<file path="config.mk">
export PLATFORM = ihp-sg13g2
export DESIGN_NAME = des_tx_sched
export DESIGN_NICKNAME = d
export VERILOG_FILES = /design/src/rtl/des_top_pkg.sv /design/src/rtl/des_tx_rr_arb.sv /design/src/rtl/des_tx_sched.sv
export SDC_FILE = /design/constraint.sdc
export NUM_CORES = 1
export LEC_CHECK = 0
export ABC_AREA = 1
export BUFFER_PORTS_ARGS = -buffer_cell sg13g2_buf_4
export CAP_MARGIN = 10
export CORE_MARGIN = 18
export CORE_UTILIZATION = 45
export CTS_CLUSTER_SIZE = 6
export DETAILED_ROUTE_END_ITERATION = 12
export GPL_TIMING_DRIVEN = 0
export MAX_ROUTING_LAYER = Metal4
export PLACE_DENSITY_LB_ADDON = 0.3
export RECOVER_POWER = 25
export SETUP_SLACK_MARGIN = 0.5
export SYNTH_ARGS = -nofsm -noshare
export SYNTH_HDL_FRONTEND = slang
export SYNTH_SLANG_ARGS = --single-unit
</file>
<file path="constraint.sdc">
create_clock -name i_Clk -period 2.6 [get_ports i_Clk]
set_input_delay 0.52 -clock i_Clk [delete_from_list [all_inputs] [get_ports i_Clk]]
set_output_delay 0.52 -clock i_Clk [all_outputs]
set_load 0.01 [all_outputs]
</file>
<file path="src/rtl/des_top_pkg.sv">
// Shared DES transmit types: scheduler state encoding and default block width.
// Latency: n/a (types and constants only).
// Backpressure: n/a.
package DES_Top;

  localparam int NUM_BYTES_DEF = 8;

  typedef enum logic [1:0] {
    IDLE      = 2'd0,
    ISSUE     = 2'd1,
    WAIT_DONE = 2'd2,
    DONE      = 2'd3
  } tx_state_e;

endpackage

</file>
<file path="src/rtl/des_tx_rr_arb.sv">
// Two-way round-robin arbiter; the requester not granted last wins a tie.
// Latency: grant is combinational, pointer updates on the granting edge.
// Backpressure: no grant while i_fEn is low.
module des_tx_rr_arb (
  input  logic i_Clk,
  input  logic i_Rst,
  input  logic i_fReq0,
  input  logic i_fReq1,
  input  logic i_fEn,
  output logic o_fGnt,
  output logic o_GntId
);

  // Reset value 0 means requester 0 was "last", so requester 1 is favoured first.
  logic last_id;

  always_comb begin
    o_fGnt = i_fEn & (i_fReq0 | i_fReq1);
    if (i_fReq0 & i_fReq1)
      o_GntId = ~last_id;
    else
      o_GntId = i_fReq1;
  end

  always_ff @(posedge i_Clk or posedge i_Rst) begin
    if (i_Rst)
      last_id <= 1'b0;
    else if (o_fGnt)
      last_id <= o_GntId;
  end

endmodule

</file>
<file path="src/rtl/des_tx_sched.sv">
// Schedules 64-bit blocks from two requesters onto a byte UART, MSB byte first.
// Latency: ack in grant cycle, first strobe next cycle; sent one cycle after last done.
// Backpressure: holds in ISSUE while i_fReady is low; requests wait until IDLE.
module des_tx_sched
  import DES_Top::*;
#(
  parameter int NUM_BYTES = NUM_BYTES_DEF
) (
  input  logic        i_Clk,
  input  logic        i_Rst,
  input  logic        i_fReq0,
  input  logic        i_fReq1,
  input  logic [63:0] i_Data0,
  input  logic [63:0] i_Data1,
  output logic        o_fAck0,
  output logic        o_fAck1,
  output logic        o_fSent0,
  output logic        o_fSent1,
  output logic        o_fBusy,
  output logic        o_fTx,
  output logic [7:0]  o_TxData,
  input  logic        i_fReady,
  input  logic        i_fDone
);

  localparam logic [2:0] LAST_CNT = 3'(NUM_BYTES - 1);

  tx_state_e   state;
  logic [2:0]  byte_cnt;
  logic [63:0] shreg;
  logic        gnt_id;
  logic        arb_gnt;
  logic        arb_id;
  logic        arb_en;

  // Reset gates the grant so no ack can leak out while i_Rst is held.
  assign arb_en = (state == IDLE) & ~i_Rst;

  des_tx_rr_arb u_arb (
    .i_Clk   (i_Clk),
    .i_Rst   (i_Rst),
    .i_fReq0 (i_fReq0),
    .i_fReq1 (i_fReq1),
    .i_fEn   (arb_en),
    .o_fGnt  (arb_gnt),
    .o_GntId (arb_id)
  );

  always_ff @(posedge i_Clk or posedge i_Rst) begin
    if (i_Rst) begin
      state    <= IDLE;
      byte_cnt <= 3'd0;
      shreg    <= 64'd0;
      gnt_id   <= 1'b0;
    end else begin
      case (state)
        IDLE: begin
          if (arb_gnt) begin
            shreg    <= arb_id ? i_Data1 : i_Data0;
            gnt_id   <= arb_id;
            byte_cnt <= 3'd0;
            state    <= ISSUE;
          end
        end
        ISSUE: begin
          if (i_fReady)
            state <= WAIT_DONE;
        end
        WAIT_DONE: begin
          if (i_fDone) begin
            if (byte_cnt == LAST_CNT) begin
              state <= DONE;
            end else begin
              byte_cnt <= byte_cnt + 3'd1;
              shreg    <= {shreg[55:0], 8'h00};
              state    <= ISSUE;
            end
          end
        end
        DONE: begin
          state <= IDLE;
        end
        default: state <= IDLE;
      endcase
    end
  end

  assign o_fAck0  = arb_gnt & ~arb_id;
  assign o_fAck1  = arb_gnt &  arb_id;
  assign o_fSent0 = (state == DONE) & ~gnt_id;
  assign o_fSent1 = (state == DONE) &  gnt_id;
  assign o_fBusy  = (state != IDLE);
  assign o_fTx    = (state == ISSUE) & i_fReady;
  assign o_TxData = shreg[63:56];

endmodule

</file>
==> results of run 1 <==
layout make-up:
class                   count  share of cell area, %
clock inverters            10                  0.445
repair buffers            205                   20.9
flip-flops and latches     70                   28.0
multi-input cells         538                   34.1
clock buffers              17                   6.13
inverters                 122                   5.47
plain buffers              56                   4.87
layer usage:
metal | track usage [%] | vias to the layer above
Metal2 | 22.9 | 2192
Metal1 | - | 2864
Metal4 | 0 | 0
Metal5 | - | -
Metal3 | 16.1 | 69
flip-flops by register name, indices dropped and copies added, names as in the netlist:
register / flops
state: 2
gnt_id: 1
shreg: 64
byte_cnt: 3
critical path, delay by kind of cell:
kind | cells | cell delay [ns]
buffers and inverters | 7 | 0.95
and+or+nand+nor | 2 | 0.24
final timing paths:
kind                           start  slack, ns         to  depth (start not counted)
setup / recovery               i_Rst       0.37    o_fAck1                          9
hold / removal             shreg[61]       0.29  shreg[61]                          2
setup reg to reg            state[1]       0.99  shreg[14]                         12
hold reg to reg            shreg[61]       0.29  shreg[61]                          2
max in group asynchronous      i_Rst       1.27   shreg[7]                          6
min in group asynchronous      i_Rst       0.74  shreg[43]                          3
cell families (layout without fill, tap and decap cells):
| kind of cell | count (synthesis) | in the layout | synth area share (%) |
|---|---|---|---|
| AOI/OAI and AO/OA | 6 | 6 | 0.654 |
| and+or+nand+nor | 532 | 532 | 46.4 |
| DFF | 70 | 70 | 38.6 |
| buffers and inverters | 178 | 410 | 14.3 |
per-stage QoR:
| step | total power, mW | worst slack [ns] | cell area, µm² | util [%] |
|---|---|---|---|---|
| 2_1_floorplan | 3.68 | 0.659 | 8880 | - |
| 3_3_place_gp | 4.27 | 0.279 | 11000 | 57.7 |
| 3_5_place_dp | 4.44 | 0.0693 | 11400 | 59.9 |
| 4_1_cts | 5.78 | 0.507 | 12200 | 64.1 |
| 5_1_grt | 6.12 | 0.270 | 12200 | 64.1 |
| 6_report | 5.75 | 0.370 | 12200 | 64.1 |
power by group through the flow:
| stage | Sequential (mW) | Clock, mW | Combinational, mW |
|---|---|---|---|
| final | 2.39 | 1.32 | 2.04 |
| after global routing | 2.43 | 1.38 | 2.32 |
| after CTS | 2.39 | 1.33 | 2.06 |
| after detailed placement | 2.40 | 0 | 2.05 |
| after global placement | 2.39 | 0 | 1.88 |
| after floorplan | 2.34 | 0 | 1.34 |
cell usage in the layout, fill, tap and decap left out, drive strengths merged:
cell type and instances:
o21ai 1, buf 277, nand2 376, and3 1, inv 132, nor2 26
nand2b 1, and2 1, nor2b 2, nor3 12, a21o 1, a21oi 4
nand3 113, dlygate4sd2 1, dfrbpq 70
timing repair:
item / in CTS / in global routing
endpoints found under the setup margin: 26 / 23
pin swaps: 0 / 1
resized for setup: 3 / 3
hold endpoints to repair: 0 / 0
==> impl_metrics.tcl, run 1 <==
set metrics [dict create \
    rows 36 \
    p_leak_nw 512 \
    cts.sinks 70 \
    num-fill-cells 1060 \
    dr.max_layer_used "Metal4" \
    arrival_ns 1.71 \
    comb_power_share_pct 35.6 \
    relSlewSlack_pct 89.3 \
    taps 0 \
    yosysMostFrequentCell "nand2_1" \
    port_buffers 146 \
    route.layer.metal2.wl_mm 11.1 \
    grt_pass1_wl_mm 34.0 \
    cpMaxStageDelayCell "dlygate4sd2_1" \
    area_growth_pct 37.8 \
    yosys.area.top_type "dfrbpq_1" \
    swShare_pct 29.4 \
    cts_setup_buffers 0 \
    tightest_slew_ns 0.269 \
    ios 148 \
    dieHeight_um 176 \
    status "finished with violations" \
    worstSetupEndpointType "output port" \
    final.setup_skew_ns 0.00417 \
    grt_overflow_total 0 \
    vias 5125 \
    wl_metal4_um 441 \
    cts-htree-levels 4 \
    drv_cap 0 \
    dr.pass1.iters 4 \
    drt_iter0_drc 195 \
    critPathLaunchType "primary input" \
    drive_gt1_share_pct 20.2 \
    netlist.area_leader.share_pct 38.6 \
    yosys-top-cells-count "nand2_1 (374), inv_1 (119), nand3_1 (113)" \
    drv_fanout 1 \
    avgSynthCellArea_um2 11.3 \
    setup_tns_ns 0 \
    ys.flop_type "dfrbpq_1" \
    seq_area_um2 3430 \
    postCtsHoldBufs 0 \
    grt_max_degree 17 \
    drv_slew 0 \
    synth_warnings 1 \
    fin_crit_sh_pct 85.8 \
    dp_cells 991 \
    vias_per_cell 5.03 \
    grt_pass1_vias 5408 \
    setup_viol 0 \
    cts_tree "done" \
    min_period_ns 2.23 \
    power.switching_mw 1.69 \
    start_util_pct 46.5 \
    peakVddDrop_uv 14600 \
    diodes 0 \
    stdcell_count 1018 \
    place_congestion 0.692 \
    clock.fmax_ghz 0.448 \
    rsz0062_at_grt "false" \
    pwr_density_cell_nw_per_um2 470 \
    seqPwrFrac_pct 41.5 \
    insertion_delay_ns 0.29 \
    path_cells "dlygate4sd2_1 -> inv_1 -> buf_1 -> buf_1 -> buf_4 -> buf_2 -> nand3_1 -> nor2_1 -> buf_4" \
    dpl.hpwl_mm 17.8 \
    core_region_area_um2 19100 \
    dieArea_um2 31100 \
    fin_nets 1144 \
    critical_path_class "in -> out" \
    fin_hold_ws_ns 0.290 \
    numCtsBuffers 17 \
    syn_area_um2 8880 \
    routed_wl_mm 21.6 \
    multiInputGateArea_um2 4170 \
    synth_seq_cells 70 \
    seq_area_frac_synth_pct 38.6 \
    hp-class "reg -> reg" \
    clock-root-buffer "buf_8" \
    synthTopCellsByArea "dfrbpq_1 (39%), nand2_1 (31%), nand3_1 (12%), inv_1 (7.3%), buf_2 (2.5%)" \
    route.detailed.drc 0 \
    intPower_mw 4.06 \
    max_stage_delay_ns 0.20 \
    crit_fanout 7 \
    cts_buffer_depth 2 \
    synth_cell_types 20 \
    violations "max-fanout violations" \
    critPathRequiredTime_ns 2.08 \
    wl_per_cell_um 21.2 \
    grt_usage_pct 13.3 \
    syn_inst 786 \
    wl_metal3_mm 10.1 \
    finalHoldViolations 0 \
    antenna_found_initial 0 \
    ant_nets 0 \
    clkTransAtPathRegs_ns 0.03 \
    syn-num-nets 920 \
    dieWidth_um 176 \
    p_clk_share_pct 22.9 \
]
Note: power is estimated with default switching activity, not from simulation.
==> inputs of run 2 (changes only) <==
CELL_PAD_IN_SITES_DETAIL_PLACEMENT = 0   (was not set)
CELL_PAD_IN_SITES_GLOBAL_PLACEMENT = 2   (was not set)
CORE_UTILIZATION = 31   (was 45)
clock period = 2.3 ns   (was 2.6 ns; I/O delays follow)
==> impl_metrics.tcl, run 2 (synthesis results as in run 1) <==
set metrics [dict create \
    status "finished with violations" \
    diodes 0 \
    arrival_ns 2.00 \
    final_cell_mix "nand2_1 (374), buf_4 (151), inv_1 (129), nand3_1 (113), buf_1 (74)" \
    start_util_pct 31.6 \
    grt_pass1_wl_mm 37.4 \
    grtUsagemetal2_pct 18.0 \
    dr.pass1.iters 4 \
    cts_buffer_depth 2 \
    critical_path_class "in -> reg" \
    numCtsBuffers 17 \
    rsz0062_at_grt "false" \
    tightest_slew_ns 0.260 \
    clkTransAtPathRegs_ns 0.03 \
    setup_viol 0 \
    vias_per_cell 4.98 \
    port_buffers 146 \
    r2r-start "state[0]" \
    min_period_ns 1.83 \
    wl_per_cell_um 23.6 \
    hp-class "reg -> reg" \
    reg_top3 "shreg: 64 flops, byte_cnt: 3 flops, state: 2 flops" \
    dpl.hpwl_mm 20.0 \
    max_stage_delay_ns 0.23 \
    cts.sinks 70 \
    metal3_usage_pct 13.4 \
    postCtsHoldBufs 0 \
    drive_gt1_share_pct 20.7 \
    area_growth_pct 38.0 \
    grt_usage_pct 10.8 \
    worst-r2r-cell-count 11 \
    finalPower_mw 6.56 \
    cpMaxStageDelayCell "buf_1" \
    dieHeight_um 205 \
    dpl_cell_area_um2 11400 \
    grt_overflow_total 0 \
    ant_nets 0 \
    routed_wl_mm 24.0 \
    ios 148 \
    p_leak_nw 1060 \
    clock-root-buffer "buf_8" \
    r2r_slack_ns 0.69 \
    taps 0 \
    place_congestion 0.648 \
    peakVddDrop_uv 10100 \
    vias 5070 \
    crit_path_frequent_cell "buf_4" \
    drv_slew 0 \
    grt_util_metal4_pct 0.296 \
    cts-htree-levels 4 \
    design_area_um2 12200 \
    fin_crit_sh_pct 79.6 \
    pwr_density_cell_nw_per_um2 535 \
    path_cells "buf_4 -> inv_1 -> buf_1 -> buf_4 -> buf_4 -> a21oi_1 -> nor2b_1 -> nand2_2 -> buf_8 -> buf_2 -> buf_8 -> buf_2 -> nand2_1 -> nand2_1" \
    clock.fmax_ghz 0.546 \
    timing.rr.end "shreg[55]" \
    grt_max_degree 17 \
    insertion_delay_ns 0.29 \
    setup_tns_ns 0 \
    final.setup_skew_ns 0.00689 \
    finalHoldViolations 0 \
    drv_fanout 1 \
    antenna_found_initial 0 \
    dieWidth_um 205 \
    critPathRequiredTime_ns 2.47 \
    grt_pass1_vias 5673 \
    core_region_area_um2 28100 \
    cts_tree "done" \
    top_usage_layer "Metal2" \
    largest_register "shreg" \
    dieArea_um2 42100 \
    worstSetupEndpointType "register" \
    startpoint "i_Rst" \
    mostFrequentLayoutCell "nand2_1" \
    utilization_pct 43.6 \
    rows 44 \
    dp_cells 990 \
    violations "max-fanout violations" \
    endpoint "shreg[1]" \
    hold_start "shreg[63]" \
    relSlewSlack_pct 89.6 \
    crit_fanout 8 \
    drt_iter0_drc 133 \
    stdcell_count 1018 \
    fin_nets 1144 \
    route.detailed.drc 0 \
    critPathLaunchType "primary input" \
    largest_reg_flops 64 \
    num-fill-cells 1855 \
    drv_cap 0 \
]
[run 2: per-layer routing]
metal / part of all wire (%) / vias to the layer above / routed length [µm]
Metal3: 47 / 17 / 11200
Metal5: 0 / - / 0
Metal4: 0.60 / 0 / 145
Metal2: 53 / 2194 / 12600
Metal1: - / 2859 / -
[run 2: cell type report]
| type | instances | area [µm²] | share of cell area, % |
|---|---|---|---|
| timing repair buffer | 205 | 2580 | 21.0 |
| buffer | 56 | 595 | 4.86 |
| inverter | 122 | 670 | 5.47 |
| sequential | 70 | 3430 | 28.0 |
| multi-input combinational | 538 | 4170 | 34.1 |
| clock buffer | 17 | 749 | 6.12 |
| clock inverter | 10 | 54.4 | 0.444 |
[run 2: worst max-delay path: cells and delay by family]
family | cells | cell delay (ns)
buffers and inverters | 9 | 1.18
and+or+nand+nor | 4 | 0.28
AOI/OAI and AO/OA | 1 | 0.09
[run 2: worst min path at each step]
stage                      endpoint  slack, ns  depth (start not counted)
after floorplan            shreg[0]       0.26                          2
after global placement     shreg[3]       0.28                          2
after detailed placement   shreg[4]       0.28                          2
after CTS                  shreg[4]       0.29                          2
after global routing       shreg[5]       0.30                          2
final                     shreg[63]       0.29                          2
[run 2: per-stage QoR]
step,hold slack (ns),setup slack [ns]
floorplan,0.265,0.790
global placement,0.277,0.441
detailed placement,0.281,-0.224
CTS,0.289,0.513
global route,0.298,0.348
finish,0.289,0.470
[run 2: power breakdown]
| part | internal [mW] | switching (mW) |
|---|---|---|
| Clock | 1.05 | 0.437 |
| Combinational | 1.05 | 1.32 |
| Sequential | 2.50 | 0.199 |
[run 2: timing repair]
action / CTS / global route
setup buffers: 0 / 1
pin swaps: 0 / 1
resized for setup: 7 / 4
setup endpoints to repair: 60 / 25
==> inputs of run 3 (changes only) <==
ABC_AREA = 0   (was 1)
CORE_UTILIZATION = 34   (was 31)
clock period = 1.8 ns   (was 2.3 ns; I/O delays follow)
==> impl_metrics.tcl, run 3 <==
set metrics [dict create \
    grt_max_degree 17 \
    setup_tns_ns 0 \
    start_util_pct 34.9 \
    grt_overflow_total 0 \
    fin_crit_sh_pct 94.9 \
    largest_reg_flops 64 \
    avgSynthCellArea_um2 16.7 \
    synthTopCellsByArea "dfrbpq_1 (42%), mux2_1 (12%), a221oi_1 (10%), nor4_1 (7.5%), nor2_1 (5.2%)" \
    grt_pass1_vias 5042 \
    dieWidth_um 191 \
    finalPower_mw 9.37 \
    final_cell_mix "buf_4 (158), buf_1 (100), inv_1 (71), dfrbpq_1 (69), nor2_1 (57)" \
    grt_usage_pct 12.4 \
    largest_register "shreg" \
    drive_gt1_share_pct 36.3 \
    syn_inst 486 \
    cts-htree-levels 4 \
    clock-root-buffer "buf_8" \
    crit_fanout 2 \
    drv_fanout 1 \
    finalHoldViolations 0 \
    syn-num-nets 620 \
    reg_top3 "shreg: 64 flops, byte_cnt: 3 flops, state: 2 flops" \
    cts.sinks 70 \
    routed_wl_mm 24.8 \
    cts_tree "done" \
    drt_iter0_drc 301 \
    numCtsBuffers 17 \
    wl_per_cell_um 31.7 \
    stdcell_count 782 \
    ys.flop_type "dfrbpq_1" \
    rows 40 \
    min_path_cells 3 \
    final.setup_skew_ns 0.00990 \
    place_congestion 0.692 \
    arrival_ns 1.89 \
    drv_cap 0 \
    grt_pass1_wl_mm 36.4 \
    taps 0 \
    mostFrequentLayoutCell "buf_4" \
    vias 4694 \
    clkTransAtPathRegs_ns 0.03 \
    synth_warnings 1 \
    relSlewSlack_pct 89.7 \
    yosysMostFrequentCell "dfrbpq_1" \
    status "finished with violations" \
    rsz0062_at_grt "true" \
    worstSetupEndpointType "register" \
    insertion_delay_ns 0.30 \
    ant_nets 0 \
    min_period_ns 1.71 \
    antenna_found_initial 0 \
    drv_slew 0 \
    dieArea_um2 36400 \
    fin_nets 908 \
    route.detailed.drc 0 \
    setup_viol 0 \
    seq_area_frac_synth_pct 42.2 \
    dpl.hpwl_mm 18.7 \
    peakVddDrop_uv 7310 \
    yosys-top-cells-count "dfrbpq_1 (70), inv_1 (63), nor2_1 (58)" \
    critical_path_class "reg -> reg" \
    port_buffers 147 \
    p_leak_nw 761 \
    yosys.area.top_type "dfrbpq_1" \
    post-place-ws_ns -0.319 \
    netlist.area_leader.share_pct 42.2 \
    dr.pass1.iters 4 \
    synth_cell_types 29 \
    vias_per_cell 6.00 \
    area_growth_pct 63.2 \
    core_region_area_um2 23300 \
    diodes 0 \
    synth_seq_cells 70 \
    syn_area_um2 8140 \
    pwr_density_cell_nw_per_um2 706 \
    dp_cells 693 \
    clock.fmax_ghz 0.585 \
    worst-r2r-cell-count 20 \
    hp-class "in -> reg" \
    cts_buffer_depth 2 \
    critPathLaunchType "register" \
    ios 148 \
    final.setup.worst_slack_ns 0.0918 \
    violations "max-fanout violations" \
    tightest_slew_ns 0.259 \
    dieHeight_um 191 \
    critPathRequiredTime_ns 1.98 \
]
-- run 3: cell count changes after synthesis, sizes merged, moves of 32 or more --
cell / delta
nand2: -371
nand3: -102
inv: -59
a221oi: +56
mux2: +56
nor4: +56
nor2: +32
-- run 3: what timing repair did --
item	4_1_cts	5_1_grt
gates resized for setup	117	50
setup endpoints to repair	71	70
pin swaps	13	23
setup buffers	33	29
endpoints found under the hold margin	0	0
cloned	0	0
hold buffers	0	0
-- run 3: worst max-delay path, cell delays in order, from the launching register on --
cell	delay, ns
dfrbpq_2	0.18
buf_8	0.07
nand2_2	0.04
buf_1	0.07
buf_1	0.07
buf_1	0.07
buf_1	0.07
buf_1	0.07
buf_1	0.07
buf_1	0.08
buf_1	0.08
buf_1	0.07
buf_1	0.06
buf_1	0.06
buf_1	0.06
buf_1	0.07
buf_1	0.07
buf_1	0.07
nand3_1	0.08
a21oi_1	0.09
a21o_1	0.09
-- run 3: per-stage QoR --
step           util, %  hold WS, ns  area [µm²]
3_5_place_dp      46.0        0.284       10700
2_1_floorplan        -        0.263        8140
3_3_place_gp      44.1        0.281       10300
4_1_cts           53.8        0.236       12500
5_1_grt           57.0        0.215       13300
6_report          57.0        0.249       13300
-- run 3: cell families (layout without fill, tap and decap cells) --
| family | count (synthesis) | in the layout | share of synthesized area [%] |
|---|---|---|---|
| DFF | 70 | 70 | 42.2 |
| AOI/OAI and AO/OA | 90 | 90 | 14.3 |
| buffers and inverters | 123 | 419 | 14.4 |
| muxes | 56 | 56 | 12.5 |
| and+or+nand+nor | 147 | 147 | 16.7 |
-- run 3: report_power, final --
group | internal [mW] | total [mW] | switching, mW
Combinational | 2.41 | 4.02 | 1.60
Clock | 1.34 | 1.92 | 0.573
Sequential | 3.17 | 3.44 | 0.269
Total | 6.93 | 9.37 | 2.45
-- run 3: layout make-up --
| class | instances | area (µm²) |
|---|---|---|
| timing repair buffer | 269 | 3830 |
| clock buffer | 17 | 749 |
| sequential | 70 | 3430 |
| buffer | 60 | 1070 |
| clock inverter | 10 | 54.4 |
| fill | 1244 | 10000 |
| inverter | 63 | 350 |
| multi-input combinational | 293 | 3800 |
-- run 3: final timing paths --
path | to | slack (ns) | startpoint
worst max-delay path | shreg[2] | 0.09 | gnt_id
worst min-delay path | byte_cnt[0] | 0.25 | i_fDone
worst max register to register | shreg[2] | 0.09 | gnt_id
worst min register to register | byte_cnt[2] | 0.29 | byte_cnt[2]
max in group asynchronous | shreg[11] | 0.66 | i_Rst
min in group asynchronous | shreg[9] | 0.53 | i_Rst
-- run 3: layer usage --
| metal | global-route usage [%] | part of all wire [%] | routed length (µm) | vias up |
|---|---|---|---|---|
| Metal1 | - | - | - | 2396 |
| Metal2 | 22.1 | 53 | 13100 | 2172 |
| Metal3 | 14.3 | 44 | 10800 | 126 |
| Metal4 | 0.332 | 3.5 | 876 | 0 |
| Metal5 | - | 0 | 0 | - |
